File: src/rtl/duoseg_pkg.sv
// Shared types and constants for the two-digit seven-segment bus writer.
// DUOSEG_READBACK_EN adds the readback states to the state enum.
package duoseg_pkg;

  typedef enum logic [1:0] {
    IDLE,
    WR
`ifdef DUOSEG_READBACK_EN
    ,
    RD,
    RDWAIT
`endif
  } state_t;

  localparam logic [1:0] DEFAULT_TARGET_ADDR = 2'b00;

  // Active-high patterns, bit0 = segment a ... bit6 = segment g, index = hex digit.
  localparam logic [0:15][6:0] SEG_TABLE = {
    7'h3F, 7'h06, 7'h5B, 7'h4F, 7'h66, 7'h6D, 7'h7D, 7'h07,
    7'h7F, 7'h6F, 7'h77, 7'h7C, 7'h39, 7'h5E, 7'h79, 7'h71
  };

  function automatic logic [6:0] seg_lookup(input logic [3:0] digit);
    return SEG_TABLE[digit];
  endfunction

endpackage

File: src/rtl/hex_to_seg7.sv
// Combinational hex digit to seven-segment pattern, optionally inverted for
// common-anode displays.
module hex_to_seg7
  import duoseg_pkg::*;
#(
  parameter bit ACTIVE_LOW_SEG = 1'b1
) (
  input  logic [3:0] hex,
  output logic [6:0] seg
);

  logic [6:0] seg_high;

  assign seg_high = seg_lookup(hex);
  assign seg      = ACTIVE_LOW_SEG ? ~seg_high : seg_high;

endmodule

File: src/rtl/duoseg_writer.sv
// Writes a two-digit segment pattern to an Avalon-MM slave register, skipping
// repeats. DUOSEG_READBACK_EN adds a read-back check with a sticky mismatch flag.
module duoseg_writer
  import duoseg_pkg::*;
#(
  parameter bit         ACTIVE_LOW_SEG = 1'b1,
  parameter logic [1:0] TARGET_ADDR    = DEFAULT_TARGET_ADDR
) (
  input  logic        clk,
  input  logic        reset_n,
  input  logic [7:0]  in_value,
  input  logic        in_valid,
  output logic        in_ready,
  output logic [1:0]  m_address,
  output logic        m_write,
  output logic        m_read,
  output logic [15:0] m_writedata,
  output logic [1:0]  m_byteenable,
  input  logic        m_waitrequest,
  input  logic [15:0] m_readdata,
  input  logic        m_readdatavalid,
  output logic        busy,
  output logic        mismatch
);

  state_t      state_reg;
  logic [7:0]  value_reg;
  logic [7:0]  last_reg;
  logic        last_valid_reg;
  logic        write_reg;
  logic [1:0]  address_reg;
  logic [15:0] writedata_reg;
  logic [1:0]  byteenable_reg;
  logic [6:0]  seg_lo;
  logic [6:0]  seg_hi;
  logic        is_repeat;

  hex_to_seg7 #(.ACTIVE_LOW_SEG(ACTIVE_LOW_SEG)) u_seg_lo (
    .hex (in_value[3:0]),
    .seg (seg_lo)
  );

  hex_to_seg7 #(.ACTIVE_LOW_SEG(ACTIVE_LOW_SEG)) u_seg_hi (
    .hex (in_value[7:4]),
    .seg (seg_hi)
  );

  assign is_repeat = last_valid_reg && (in_value == last_reg);

`ifdef DUOSEG_READBACK_EN
  logic read_reg;
  logic mismatch_reg;
  logic unused_rsp_bits;

  // Bits 7 and 15 carry no segment and are not checked.
  assign unused_rsp_bits = m_readdata[15] ^ m_readdata[7];

  always_ff @(posedge clk or negedge reset_n) begin
    if (!reset_n) begin
      state_reg      <= IDLE;
      value_reg      <= 8'h00;
      last_reg       <= 8'h00;
      last_valid_reg <= 1'b0;
      write_reg      <= 1'b0;
      read_reg       <= 1'b0;
      address_reg    <= 2'b00;
      writedata_reg  <= 16'h0000;
      byteenable_reg <= 2'b00;
      mismatch_reg   <= 1'b0;
    end else begin
      case (state_reg)
        IDLE: begin
          if (in_valid && !is_repeat) begin
            state_reg      <= WR;
            value_reg      <= in_value;
            write_reg      <= 1'b1;
            address_reg    <= TARGET_ADDR;
            byteenable_reg <= 2'b11;
            writedata_reg  <= {1'b0, seg_hi, 1'b0, seg_lo};
          end
        end
        WR: begin
          if (!m_waitrequest) begin
            write_reg      <= 1'b0;
            read_reg       <= 1'b1;
            last_reg       <= value_reg;
            last_valid_reg <= 1'b1;
            state_reg      <= RD;
          end
        end
        RD: begin
          if (!m_waitrequest) begin
            read_reg  <= 1'b0;
            state_reg <= RDWAIT;
          end
        end
        RDWAIT: begin
          if (m_readdatavalid) begin
            if ((m_readdata[14:8] != writedata_reg[14:8]) ||
                (m_readdata[6:0] != writedata_reg[6:0])) begin
              mismatch_reg <= 1'b1;
            end
            state_reg <= IDLE;
          end
        end
        default: state_reg <= IDLE;
      endcase
    end
  end

  assign m_read   = read_reg;
  assign mismatch = mismatch_reg;
`else
  logic unused_rsp_bits;

  assign unused_rsp_bits = ^{m_readdata, m_readdatavalid};

  always_ff @(posedge clk or negedge reset_n) begin
    if (!reset_n) begin
      state_reg      <= IDLE;
      value_reg      <= 8'h00;
      last_reg       <= 8'h00;
      last_valid_reg <= 1'b0;
      write_reg      <= 1'b0;
      address_reg    <= 2'b00;
      writedata_reg  <= 16'h0000;
      byteenable_reg <= 2'b00;
    end else begin
      case (state_reg)
        IDLE: begin
          if (in_valid && !is_repeat) begin
            state_reg      <= WR;
            value_reg      <= in_value;
            write_reg      <= 1'b1;
            address_reg    <= TARGET_ADDR;
            byteenable_reg <= 2'b11;
            writedata_reg  <= {1'b0, seg_hi, 1'b0, seg_lo};
          end
        end
        WR: begin
          if (!m_waitrequest) begin
            write_reg      <= 1'b0;
            last_reg       <= value_reg;
            last_valid_reg <= 1'b1;
            state_reg      <= IDLE;
          end
        end
        default: state_reg <= IDLE;
      endcase
    end
  end

  assign m_read   = 1'b0;
  assign mismatch = 1'b0;
`endif

  assign in_ready     = (state_reg == IDLE);
  assign busy         = (state_reg != IDLE);
  assign m_write      = write_reg;
  assign m_address    = address_reg;
  assign m_writedata  = writedata_reg;
  assign m_byteenable = byteenable_reg;

endmodule

File: config.mk
export PLATFORM = ihp-sg13g2
export DESIGN_NAME = duoseg_writer
export DESIGN_NICKNAME = d
export VERILOG_FILES = /design/src/rtl/duoseg_pkg.sv /design/src/rtl/hex_to_seg7.sv /design/src/rtl/duoseg_writer.sv
export SDC_FILE = /design/constraint.sdc
export NUM_CORES = 1
export LEC_CHECK = 0
export BUFFER_PORTS_ARGS = -buffer_cell sg13g2_buf_2
export CAP_MARGIN = 20
export CORE_ASPECT_RATIO = 2
export CORE_MARGIN = 24
export CORE_UTILIZATION = 31
export DETAILED_ROUTE_END_ITERATION = 16
export PLACE_DENSITY = 0.58
export SKIP_LAST_GASP = 1
export SLEW_MARGIN = 15
export SYNTH_ARGS = -nofsm -noshare
export SYNTH_HDL_FRONTEND = slang
export SYNTH_SLANG_ARGS = --single-unit
export TNS_END_PERCENT = 50
File: constraint.sdc
create_clock -name clk -period 2.9 [get_ports clk]
set_input_delay 0.29 -clock clk [delete_from_list [all_inputs] [get_ports clk]]
set_output_delay 0.29 -clock clk [all_outputs]
set_load 0.05 [all_outputs]
[After elaboration in Yosys (flattened, before gate mapping)]
Memories as Yosys holds them, arrays and structs flattened.
Cells that the tools add are included.
Operators by class
  order comparisons: 2
  eq/ne operators: 4
  muxes and demuxes: 10
  bitwise logic cells: 5
  reductions and logical operators: 10
Operators with widths (count)
  7-bit two-way mux: 4
  7-bit inverter: 2
  5-bit greater-or-equal comparator (second input constant): 2
  4-bit inverter with 5-bit output: 2
  8-bit == test: 1
  2-bit AND reduction: 3
  2-bit two-way mux: 2
  2-bit case mux with 2 select lines: 1
  2-bit nonzero test: 2
  3-bit AND reduction: 1
  2-bit by 1-bit == test with 1-bit output (second input constant): 1
  1-bit logical AND: 2
  2-bit zero test: 1
  1-bit two-way mux: 2
  2-bit by 1-bit != test with 1-bit output (second input constant): 1
  2-bit != test (second input constant): 1
  1-bit case mux with 2 select lines: 1
  1-bit zero test: 1
  1-bit inverter: 1
Storage, ports and cells
  register bits: 35
  memory bits (read-only): 224
  bits of input ports: 29
  output and inout bits: 25
  word-level logic and storage cells: 40
  memories kept: 2
Memory list
  (no name shown): depth 16, width 7, read ports 1, clocked after Yosys merged registers in 0, wr ports 0, line duoseg_pkg.sv:24  | return SEG_TABLE[digit];
  (no name shown): depth 16, width 7, read ports 1, clocked after Yosys merged registers in 0, wr ports 0, line duoseg_pkg.sv:24

[Logic depth before layout (Yosys ltp)]
Gate-level depths: netlist of run 1.
  depth in word-level cells: 6
  mapped depth: 8
  depth with buffers taken out: 5

[Modules after synthesis]
A second synthesis of run 1 with hierarchy kept.
Second synthesis, totals
  cell total of the unflattened synthesis: 278
  area total of the unflattened synthesis: 4369.8 µm²
By module, submodules not included
  duoseg_writer: instances 1, cells an instance 204, area each 3564.5 µm², seq. area each 1616.6 µm²
  hex_to_seg7: instances 2, cells an instance 37, area each 402.7 µm², seq. area each 0.0 µm²

[Worst setup path after synthesis of run 1]
Ideal clock, no wire load.
  kind: reg-to-reg
  start: register, netlist name m_write
  end: register last_reg[0]
  data arrival time: 1167 ps
  required time: 2778 ps
  slack: 1611 ps
  stages on the path, launching flop included: 4
  clock period less this slack: 1289 ps
  cell sequence: dfrbpq_1 -> inv_1 -> nor2_1 -> mux2_1
RTL lines
  end signal, assigned: line duoseg_writer.sv:143  | last_reg <= value_reg;
  end, declared: line duoseg_writer.sv:28  | logic [7:0] last_reg;

[Worst setup path in the final report of run 1]
  start: input port in_value[5]
  end: register value_reg[5]
Between the ends
  word-level cells in the longest chain between the ends: 5
RTL lines
  start, declared: line duoseg_writer.sv:11  | input logic [7:0] in_value,
  8-bit == test: line duoseg_writer.sv:48  | assign is_repeat = last_valid_reg && (in_value == last_reg);
  1-bit logical AND: line duoseg_writer.sv:48
  1-bit zero test: line duoseg_writer.sv:131  | if (in_valid && !is_repeat) begin
  1-bit logical AND: line duoseg_writer.sv:131
  2-bit AND reduction (no source line)
  end signal, assigned: line duoseg_writer.sv:133  | value_reg <= in_value;
  end, declared: line duoseg_writer.sv:27  | logic [7:0] value_reg;
Several ways; a longest one is shown, not always the timed one.
A chain may end at the register's enable or synchronous reset.

==> results by group, run 1 <==
Synthesis
  • Synth Instances: ~170
  • Yosys warnings: 1
  • Mapped Avg Cell Area: 19.7 um2
  • Number of synthesized register bits: 33
  • Cell area after synthesis: about 3300 um2
  • Sequential element share of the synthesized area: 48.5%
  • Distinct cell type count after synthesis: 30

Clocking
  • Buffers inserted during post-CTS setup optimization: 0
  • Cell at the root of the clock tree: sg13g2_buf_8
  • Number of clock buffers inserted by TritonCTS: 9
  • Reg clk slew, reported paths: ~0.03 ns
  • # clock sinks: 33
  • Number of levels the H-tree was split into: 3
  • Number of gates given a new drive strength after cts: 0
  • Count of hold-fix buffers inserted at cts: 0
  • Largest buffer count on any clock path: 2
  • CTS tree: built
  • Clock Latency Late Sink: ~0.17 ns

STA
  • Final period utilization: between 50% and 60%
  • Final setup vio count: 0
  • Hold violation total from the final report: 0
  • Setup TNS Final: 0 ns
  • RSZ-0062 raised after global routing: no
  • Worst hold-check slack: ~0.31 ns
  • Transition at the pin with the smallest max-transition slack: 0.256 ns
  • Max-slew headroom: between 80% and 90%
  • Max-slew violations: 0
  • Clock tree skew after final layout: ~0.0030 ns
  • Number of max-fanout violations in the final report: 0
  • FMAX: between 600 and 700 MHz
  • Final critical delay including setup and external delays: about 1.6 ns

Floorplanning
  • Vertical die dimension: 195 um
  • Number of placement rows: 38
  • Effective utilization at floorplan: 31.8%
  • Die area: roughly 24,000 um2
  • Tap Count: 0
  • Area of the core region: between 10,000 and 15,000 um2
  • Horizontal extent of the die: 121 um
  • Number of top-level pins: 54

Setup path
  • Required time of the critical path: 2.95 ns
  • Critical path startpoint category: primary input
  • WP data arrival: roughly 1.7 ns
  • Register-to-Register Path Depth: 7
  • Most used cell, CP: sg13g2_buf_1
  • Critical-path cell with the highest stage delay: sg13g2_nor4_1
  • Cells traversed along the worst timing path: buf_2 > xor2_1 > nor4_1 > nand4_1 > and3_1 > buf_1 > buf_1 > mux2_2
  • Max Fanout on Critical Path: 8
  • Peak per-stage delay on the critical path: approximately 0.26 ns
  • Critical path endpoint category: register
  • Kind of critical path: primary input to register

Routing
  • Antenna-violating nets left: 0
  • Total iterations of the first detailed-routing run: 4
  • Vias: roughly 1,200
  • Total wirelength of the detailed-routed design: 5940 um
  • Number of violations reported at the end of detailed-routing iteration 0: 96
  • DRC violation count after routing: 0
  • Detailed-route vias per instance: around 5.7
  • Post-detailed-route wirelength per cell: roughly 27 um

Job
  • Max-cap violation count: 0

Finish
  • Flip-flop count of the largest register after layout: 14
  • Synth-to-layout area growth: 10.7%
  • Proportion of layout cells with a drive suffix above 1: 22.5%
  • Post-layout utilization of the core: 35.2%
  • Post-route non-filler standard cell count: ~220
  • Number of nets in the layout: around 240
  • Filler Cells Inserted: 703
  • Diode count: 0

Global route
  • Pin count of the biggest net entering global routing: 9
  • Final global-route overflow total: 0
  • Global-route wire length before repair: 9180 um
  • Initial antenna violation count: 0
  • Vias in the first global route: between 1,000 and 1,500
  • GRT Overall Usage: 3.78%

Placement
  • Placed cell count: approximately 200
  • Final HPWL DP: 4810 um
  • Final weighted congestion of routability-driven global placement: 0.479
  • Quantity of I/O buffers inserted on ports: 30

Power and ir drop
  • Static leakage: about 440 nW
  • Peak supply drop: 2100 uV
  • Power Density: 415 nW/um2
  • Pwr Total: around 1.5 mW

Min path
  • Hold Path Stages: 1
  • Kind of path behind the tightest hold check: register to register

Run status
  • Result of the run: completed
[Yosys cell counts (all sizes together)]
cell type / n / area (um2)
xor2: 7 / 102
nor4: 1 / 10.9
a21o: 4 / 50.8
nor2b: 3 / 27.2
and2: 4 / 36.3
nand2: 4 / 29.0
nand4: 1 / 10.9
or2: 4 / 39.9
or3: 1 / 14.5
a21oi: 4 / 36.3
tielo: 1 / 7.26
inv: 8 / 45.4
and3: 1 / 12.7
o21ai: 14 / 127
xnor2: 1 / 14.5
a22oi: 3 / 32.5
nand3: 7 / 63.5
mux2: 32 / 591
nor2: 6 / 43.5
buf: 20 / 332
dfrbpq: 33 / 1620
nand2b: 5 / 45.4
nor3: 5 / 45.4
[cells in the final DEF (no fill, tap or decap), types with 5 or more instances in the layout]
master,instances
sg13g2_buf_1,18
sg13g2_buf_2,30
sg13g2_buf_8,9
sg13g2_dfrbpq_1,33
sg13g2_inv_1,14
sg13g2_mux2_1,26
sg13g2_mux2_2,6
sg13g2_nand2b_1,5
sg13g2_nand3_1,7
sg13g2_nor2_1,6
sg13g2_nor3_1,5
sg13g2_o21ai_1,14
sg13g2_tielo,6
sg13g2_xor2_1,7
[layout make-up]
| type | instances | area [um2] | share of cell area (%) |
|---|---|---|---|
| clock buffer | 9 | 212 | 5.75 |
| clock inverter | 7 | 38.1 | 1.03 |
| multi-input combinational | 107 | 1330 | 36.1 |
| timing repair buffer | 48 | 403 | 10.9 |
| tie | 6 | 43.5 | 1.18 |
| sequential | 33 | 1620 | 43.8 |
| inverter | 8 | 45.4 | 1.23 |
[through the flow]
stage                     area [um2]  setup slack [ns]
after floorplan                 3370              1.61
after global placement          3440              1.02
after detailed placement        3440              1.01
after CTS                       3690              1.20
after global routing            3690              1.14
final                           3690              1.26
[critical path, delay by kind of cell]
kind          cells  cell delay [ns]
xor+xnor          1             0.11
buf+inv           3             0.44
mux               1             0.18
simple gates      3             0.66
[final timing paths]
| path | slack (ns) | start | to |
|---|---|---|---|
| min | 0.31 | last_valid_reg$_DFFE_PN0P_ | last_valid_reg$_DFFE_PN0P_ |
| max in group asynchronous | 2.02 | reset_n | last_reg[7]$_DFFE_PN0P_ |
| min in group asynchronous | 0.35 | reset_n | value_reg[4]$_DFFE_PN0P_ |
| max | 1.26 | in_value[5] | value_reg[5]$_DFFE_PN0P_ |
| max reg2reg | 1.29 | last_reg[5]$_DFFE_PN0P_ | value_reg[5]$_DFFE_PN0P_ |
| min reg2reg | 0.31 | last_valid_reg$_DFFE_PN0P_ | last_valid_reg$_DFFE_PN0P_ |
[routing by layer]
metal / wire (um) / global-route usage [%] / part of all wire [%]
Metal2: 3610 / 10.8 / 61
Metal3: 2200 / 4.86 / 37
Metal4: 120 / 0 / 2.0
Metal5: 0 / 0 / 0
[power breakdown]
group	total (mW)	switching [mW]	internal [mW]
clock network	0.367	0.132	0.234
registers	0.832	0.0454	0.786
logic	0.334	0.187	0.147
total	1.53	0.365	1.17
[cell families after synthesis]
group / Yosys count / share of synthesized area (%)
flip-flops: 33 / 48.5
AND/OR/NAND/NOR: 42 / 11.4
AO/OA/AOI/OAI: 25 / 7.40
XOR/XNOR: 8 / 3.48
buffers and inverters: 28 / 11.3
multiplexers: 32 / 17.7
other: 1 / 0.218
Note: power is estimated with default switching activity, not from simulation.
==> run 2, diff against run 1 <==
--- a/config.mk
+++ b/config.mk
@@ -11,7 +11,7 @@
 export CORE_MARGIN = 24
 export CORE_UTILIZATION = 31
 export DETAILED_ROUTE_END_ITERATION = 16
-export PLACE_DENSITY = 0.58
+export PLACE_DENSITY = 0.6
 export SKIP_LAST_GASP = 1
 export SLEW_MARGIN = 15
 export SYNTH_ARGS = -nofsm -noshare
==> constraint.sdc (replaced) <==
create_clock -name clk -period 1.36 [get_ports clk]
set_input_delay 0.136 -clock clk [delete_from_list [all_inputs] [get_ports clk]]
set_output_delay 0.136 -clock clk [all_outputs]
set_load 0.05 [all_outputs]
==> results by group, run 2 (same netlist as run 1, synthesis figures left out) <==
Setup path
  • WP data arrival: 1.27 ns (was 1.69 ns)
  • Required time of the critical path: 1.41 ns (was 2.95 ns)
  • Critical-path cell with the highest stage delay: sg13g2_dfrbpq_1 (was sg13g2_nor4_1)
  • Kind of critical path: register to register (was primary input to register)
  • Critical path endpoint category: register (unchanged)
  • Peak per-stage delay on the critical path: 0.18 ns (was 0.26 ns)
  • Critical path startpoint category: register (was primary input)
  • Cells traversed along the worst timing path: xor2_1 > nor4_1 > nand4_1 > and3_1 > buf_2 > mux2_2 (was buf_2 > xor2_1 > nor4_1 > nand4_1 > and3_1 > buf_1 > buf_1 > mux2_2)
  • Max Fanout on Critical Path: 7 (was 8)

Finish
  • Flip-flop count of the largest register after layout: 14 (unchanged)
  • Most common cell after layout, fill and taps aside: sg13g2_buf_2 (was sg13g2_dfrbpq_1)
  • Number of nets in the layout: 245 (was 242)
  • Post-layout utilization of the core: 35.5% (was 35.2%)
  • Top library cells by usage in the layout, fill and taps aside: sg13g2_buf_2 (34), sg13g2_dfrbpq_1 (33), sg13g2_mux2_1 (26), sg13g2_buf_1 (17) (was sg13g2_dfrbpq_1 (33), sg13g2_buf_2 (30), sg13g2_mux2_1 (26), sg13g2_buf_1 (18))
  • Proportion of layout cells with a drive suffix above 1: 24.0% (was 22.5%)
  • Diode count: 0 (unchanged)
  • Synth-to-layout area growth: 11.6% (was 10.7%)

Floorplanning
  • Die area: 23,600 um2 (unchanged)
  • Number of top-level pins: 54 (unchanged)
  • Effective utilization at floorplan: 31.8% (unchanged)
  • Horizontal extent of the die: 121 um (unchanged)
  • Vertical die dimension: 195 um (unchanged)
  • Area of the core region: 10,500 um2 (unchanged)
  • Number of placement rows: 38 (unchanged)
  • Tap Count: 0 (unchanged)

Clocking
  • Reg clk slew, reported paths: 0.03 ns (about the same)
  • # clock sinks: 33 (unchanged)
  • Number of gates given a new drive strength after cts: 0 (unchanged)
  • Buffers inserted during post-CTS setup optimization: 0 (unchanged)
  • Cell at the root of the clock tree: sg13g2_buf_8 (unchanged)
  • Number of clock buffers inserted by TritonCTS: 9 (unchanged)
  • Clock Latency Late Sink: 0.17 ns (about the same)
  • Number of levels the H-tree was split into: 3 (unchanged)
  • Count of hold-fix buffers inserted at cts: 0 (unchanged)
  • CTS tree: built (unchanged)
  • Largest buffer count on any clock path: 2 (unchanged)

STA
  • Final period utilization: about 90%
  • Final setup vio count: 0 (unchanged)
  • Max-slew headroom: 88.5% (was 89.8%)
  • Clock tree skew after final layout: 0.00202 ns (was 0.00301 ns)
  • Hold violation total from the final report: 0 (unchanged)
  • RSZ-0062 raised after global routing: yes (was no)
  • Transition at the pin with the smallest max-transition slack: 0.287 ns (was 0.256 ns)
  • Worst hold-check slack: 0.171 ns (was 0.309 ns)
  • Number of max-fanout violations in the final report: 0 (unchanged)
  • FMAX: 819 MHz
  • Max-slew violations: 0 (unchanged)
  • Final critical delay including setup and external delays: roughly 1.2 ns
  • Setup TNS Final: 0 ns (unchanged)

Routing
  • Amount of wire on Metal3 after detailed routing: 2200 um (about the same)
  • Post-detailed-route wirelength per cell: 27.9 um (was 27.2 um)
  • Antenna-violating nets left: 0 (unchanged)
  • Top layer in use: Metal4 (unchanged)
  • Vias: 1,259 (was 1,233)
  • Number of violations reported at the end of detailed-routing iteration 0: 70 (was 96)
  • Total wirelength of the detailed-routed design: 6170 um (was 5940 um)
  • DRC violation count after routing: 0 (unchanged)
  • Detailed-route vias per instance: 5.70 (was 5.66)
  • Total iterations of the first detailed-routing run: 4 (unchanged)
  • Routed length on Metal4: 297 um (was 120 um)
  • Metal2 Routed Length: 3660 um (was 3610 um)

Global route
  • Initial antenna violation count: 0 (unchanged)
  • Pin count of the biggest net entering global routing: 9 (unchanged)
  • Global-route wire length before repair: 9360 um (was 9180 um)
  • Vias in the first global route: 1,307 (was 1,302)
  • GRT Overall Usage: 3.84% (was 3.78%)
  • Final global-route overflow total: 0 (unchanged)

Power and ir drop
  • Power Density: 882 nW/um2 (was 415 nW/um2)
  • Peak supply drop: 3660 uV (was 2100 uV)
  • Static leakage: 440 nW (was 439 nW)

Min path
  • Kind of path behind the tightest hold check: primary input to register (was register to register)

Placement
  • Final HPWL DP: 5120 um (was 4810 um)
  • Quantity of I/O buffers inserted on ports: 30 (unchanged)
  • Final weighted congestion of routability-driven global placement: 0.468 (was 0.479)

Job
  • Max-cap violation count: 0 (unchanged)

Run status
  • Result of the run: completed (unchanged)
-- run 2: power by group --
part | internal, mW | total [mW] | switching, mW
combinational | 0.317 | 0.726 | 0.409
sequential | 1.68 | 1.78 | 0.100
clock | 0.500 | 0.779 | 0.278
-- run 2: routing by layer --
metal	vias to the layer above	track usage, %
Metal2	530	10.8
Metal4	0	0.327
Metal1	693	-
Metal3	36	4.83
Metal5	-	0
-- run 2: worst paths after layout --
check	start	endpoint	slack, ns	cells past startpoint
min reg2reg	last_valid_reg$_DFFE_PN0P_	last_valid_reg$_DFFE_PN0P_	0.31	1
min in group asynchronous	reset_n	m_writedata[11]$_DFFE_PN0P_	0.21	1
max reg2reg	last_reg[2]$_DFFE_PN0P_	value_reg[1]$_DFFE_PN0P_	0.14	6
max	last_reg[2]$_DFFE_PN0P_	value_reg[1]$_DFFE_PN0P_	0.14	6
max in group asynchronous	reset_n	m_write$_DFFE_PN0P_	0.86	2
min	m_waitrequest	m_write$_DFFE_PN0P_	0.17	2
-- run 2: stage by stage --
step	std cells	total power [mW]	setup WS (ns)	area, um2
5_1_grt	221	3.42	-0.00125	3720
6_report	221	3.28	0.139	3720
3_5_place_dp	205	2.52	0.0641	3470
2_1_floorplan	174	2.35	0.0708	3370
4_1_cts	221	3.32	0.0981	3720
3_3_place_gp	205	2.51	0.0672	3470
-- run 2: area by class of cell --
cell class | instances | area (um2)
repair buffers | 51 | 432
flip-flops and latches | 33 | 1620
tie cells | 6 | 43.5
multi-input cells | 107 | 1330
clock inverters | 7 | 38.1
fillers | 693 | 6760
inverters | 8 | 45.4
clock buffers | 9 | 212
-- run 2: critical path, delay by kind of cell (launching register included) --
kind                   cells  cell delay (ns)
buffers and inverters      1             0.16
AND/OR/NAND/NOR            3             0.48
flip-flops                 1             0.18
multiplexers               1             0.16
XOR/XNOR                   1             0.12
==> run 3, diff against run 2 <==
--- a/config.mk
+++ b/config.mk
@@ -5,6 +5,7 @@
 export SDC_FILE = /design/constraint.sdc
 export NUM_CORES = 1
 export LEC_CHECK = 0
+export ABC_AREA = 1
 export BUFFER_PORTS_ARGS = -buffer_cell sg13g2_buf_2
 export CAP_MARGIN = 20
 export CORE_ASPECT_RATIO = 2
==> results by group, run 3 <==
Run status
  • Result of the run: completed (unchanged)

Routing
  • DRC violation count after routing: 0 (unchanged)
  • Detailed-route vias per instance: 5.56 (was 5.70)
  • Total iterations of the first detailed-routing run: 4 (unchanged)
  • Post-detailed-route wirelength per cell: 23.6 um (was 27.9 um)
  • Antenna-violating nets left: 0 (unchanged)
  • Vias: 1,535 (was 1,259)
  • Total wirelength of the detailed-routed design: 6520 um (was 6170 um)
  • Number of violations reported at the end of detailed-routing iteration 0: 65 (was 70)

Floorplanning
  • Die area: 24,100 um2 (was 23,600 um2)
  • Number of top-level pins: 54 (unchanged)
  • Effective utilization at floorplan: 32.2% (was 31.8%)
  • Tap Count: 0 (unchanged)
  • Vertical die dimension: 197 um (was 195 um)
  • Number of placement rows: 38 (unchanged)
  • Area of the core region: 10,700 um2 (was 10,500 um2)
  • Horizontal extent of the die: 123 um (was 121 um)

Setup path
  • Endpoint of the worst-slack reg-to-reg timing path: m_writedata[5]$_DFFE_PN0P_ (was value_reg[1]$_DFFE_PN0P_)
  • Critical path endpoint category: register (unchanged)
  • Launch point of the worst path: last_reg[4]$_DFFE_PN0P_ (was last_reg[2]$_DFFE_PN0P_)
  • Critical path startpoint category: register (unchanged)
  • Register-to-Register Path Depth: 8 (was 6)
  • Reg-to-Reg Start: last_reg[4]$_DFFE_PN0P_ (was last_reg[2]$_DFFE_PN0P_)
  • Required time of the critical path: 1.42 ns (was 1.41 ns)
  • Critical-path cell with the highest stage delay: sg13g2_dfrbpq_1 (unchanged)
  • Cells traversed along the worst timing path: xnor2_1 > nand2_1 > nor2b_2 > nand3_1 > buf_1 > buf_1 > nand3_1 > nand2_2 (was xor2_1 > nor4_1 > nand4_1 > and3_1 > buf_2 > mux2_2)
  • Kind of critical path: register to register (unchanged)
  • Worst Setup EP: m_writedata[5]$_DFFE_PN0P_ (was value_reg[1]$_DFFE_PN0P_)
  • Max Fanout on Critical Path: 8 (was 7)
  • WP data arrival: 1.20 ns (was 1.27 ns)
  • Register-to-register path setup slack: 0.22 ns (was 0.14 ns)
  • Peak per-stage delay on the critical path: 0.20 ns (was 0.18 ns)

STA
  • Final critical delay including setup and external delays: 1.14 ns (was 1.22 ns)
  • Setup TNS Final: 0 ns (unchanged)
  • Final setup vio count: 0 (unchanged)
  • Max-slew violations: 0 (unchanged)
  • Transition at the pin with the smallest max-transition slack: 0.207 ns (was 0.287 ns)
  • RSZ-0062 raised after global routing: no (was yes)
  • Number of max-fanout violations in the final report: 0 (unchanged)
  • Final period utilization: 84.0% (was 89.8%)
  • Hold violation total from the final report: 0 (unchanged)
  • Clock tree skew after final layout: 0.00320 ns (was 0.00202 ns)
  • FMAX: 876 MHz (was 819 MHz)
  • Max-slew headroom: 91.8% (was 88.5%)

Placement
  • Quantity of I/O buffers inserted on ports: 30 (unchanged)
  • Final HPWL DP: 5300 um (was 5120 um)
  • Final weighted congestion of routability-driven global placement: 0.512 (was 0.468)
  • Placed cell count: 260 (was 205)

Synthesis
  • Cell taking the most area after synthesis: sg13g2_dfrbpq_1 (unchanged)
  • Top-area cell type share of the netlist area: 46.9% (was 48.5%)
  • Mapped Avg Cell Area: 15.4 um2 (was 19.7 um2)
  • Sequential element share of the synthesized area: 46.9% (was 48.5%)
  • Synth Instances: 224 (was 169)
  • Yosys warnings: 1 (unchanged)
  • Commonest register cell after synthesis: sg13g2_dfrbpq_1 (unchanged)
  • Top-count cell post-synth: sg13g2_nand2_1 (was sg13g2_dfrbpq_1)
  • Distinct cell type count after synthesis: 24 (was 30)
  • Cell area after synthesis: 3440 um2 (was 3330 um2)
  • Number of synthesized register bits: 33 (unchanged)
  • Top cells by instance count after synthesis: sg13g2_nand2_1 (39), sg13g2_dfrbpq_1 (33), sg13g2_nand3_1 (32) (was sg13g2_dfrbpq_1 (33), sg13g2_mux2_1 (26), sg13g2_o21ai_1 (14))
  • Top cells by area in the synthesized netlist: sg13g2_dfrbpq_1 (47%), sg13g2_nand2_2 (9.2%), sg13g2_nand3_1 (8.4%), sg13g2_nand2_1 (8.2%), sg13g2_buf_8 (4.1%) (was sg13g2_dfrbpq_1 (48%), sg13g2_mux2_1 (14%), sg13g2_buf_16 (4.1%), sg13g2_o21ai_1 (3.8%), sg13g2_mux2_2 (3.6%))

Finish
  • Flip-flop count of the largest register after layout: 14 (unchanged)
  • Number of nets in the layout: 300 (was 245)
  • Proportion of layout cells with a drive suffix above 1: 27.5% (was 24.0%)
  • Diode count: 0 (unchanged)
  • Top library cells by usage in the layout, fill and taps aside: sg13g2_nand2_1 (39), sg13g2_dfrbpq_1 (33), sg13g2_nand3_1 (32), sg13g2_buf_2 (32), sg13g2_nand2_2 (29) (was sg13g2_buf_2 (34), sg13g2_dfrbpq_1 (33), sg13g2_mux2_1 (26), sg13g2_buf_1 (17))
  • Post-route non-filler standard cell count: 276 (was 221)
  • Synth-to-layout area growth: 13.4% (was 11.6%)
  • Most common cell after layout, fill and taps aside: sg13g2_nand2_1 (was sg13g2_buf_2)

Power and ir drop
  • Static leakage: 432 nW (was 440 nW)
  • Power Density: 840 nW/um2 (was 882 nW/um2)
  • Peak supply drop: 4060 uV (was 3660 uV)
  • Pwr Total: 3.28 mW (about the same)

Clocking
  • # clock sinks: 33 (unchanged)
  • CTS tree: built (unchanged)
  • Buffers inserted during post-CTS setup optimization: 0 (unchanged)
  • Number of gates given a new drive strength after cts: 0 (unchanged)
  • Number of levels the H-tree was split into: 3 (unchanged)
  • Cell at the root of the clock tree: sg13g2_buf_8 (unchanged)
  • Number of clock buffers inserted by TritonCTS: 9 (unchanged)
  • Count of hold-fix buffers inserted at cts: 0 (unchanged)
  • Reg clk slew, reported paths: 0.03 ns (about the same)
  • Largest buffer count on any clock path: 2 (unchanged)
  • Clock Latency Late Sink: 0.17 ns (about the same)

Global route
  • Final global-route overflow total: 0 (unchanged)
  • GRT Overall Usage: 3.92% (was 3.84%)
  • Pin count of the biggest net entering global routing: 9 (unchanged)
  • Vias in the first global route: 1,595 (was 1,307)
  • Global-route wire length before repair: 10,300 um (was 9360 um)
  • Initial antenna violation count: 0 (unchanged)

Min path
  • Kind of path behind the tightest hold check: primary input to register (unchanged)
  • Launch point of the worst hold path: m_waitrequest (unchanged)

Job
  • Max-cap violation count: 0 (unchanged)
run 3: cell types whose count changed after synthesis, sizes merged, moves of 6 or more:
cell   previous run  this run
nand2             4        68
xor2              7         1
nand3             7        32
a21oi             4        11
mux2             32         6
inv               8        15
nor2              6        13
run 3: layer usage:
metal	up-vias	global-route usage (%)	wire length, um
Metal5	-	0	0
Metal4	0	0.0571	135
Metal3	25	5.16	2550
Metal2	664	11.2	3830
Metal1	846	-	-
run 3: final cells by class:
cell class	count	area, um2
Clock buffer	9	212
Clock inverter	7	38.1
Fill cell	748	6780
Inverter	15	103
Multi-Input combinational cell	155	1460
Sequential cell	33	1620
Tie cell	6	43.5
Timing Repair Buffer	51	428
run 3: through the flow:
stage	area [um2]	utilization (%)	hold slack (ns)	setup slack, ns
5_1_grt	3900	36.5	0.146	0.0791
2_1_floorplan	3480	-	0.233	0.410
4_1_cts	3900	36.5	0.137	0.210
3_5_place_dp	3650	34.2	0.278	0.140
6_report	3900	36.5	0.146	0.218
3_3_place_gp	3650	34.2	0.275	0.133
run 3: logic make-up after synthesis:
logic type / share of synthesized area (%)
xor+xnor: 1.69
mux: 3.16
other cells: 0.211
buf+inv: 10.4
compound gates: 7.21
flops: 46.9
simple gates: 30.4
run 3: report_power, final:
| group | internal, mW | total [mW] | switching, mW |
|---|---|---|---|
| sequential | 1.66 | 1.77 | 0.114 |
| combinational | 0.263 | 0.715 | 0.452 |
| clock | 0.500 | 0.793 | 0.292 |
run 3: worst min path at each step:
| stage | end | slack (ns) | depth (start not counted) |
|---|---|---|---|
| 2_1_floorplan | last_reg[0]$_DFFE_PN0P_ | 0.23 | 0 |
| 3_3_place_gp | m_writedata[9]$_DFFE_PN0P_ | 0.28 | 2 |
| 3_5_place_dp | m_writedata[8]$_DFFE_PN0P_ | 0.28 | 2 |
| 4_1_cts | m_write$_DFFE_PN0P_ | 0.14 | 3 |
| 5_1_grt | m_write$_DFFE_PN0P_ | 0.15 | 3 |
| 6_report | m_write$_DFFE_PN0P_ | 0.15 | 3 |
run 3: worst max-delay path, delay by kind of cell, from the launching register on:
family	cells	cell delay (ns)
AND/OR/NAND/NOR	5	0.39
XOR/XNOR	1	0.09
flip-flops	1	0.20
buffers and inverters	2	0.34
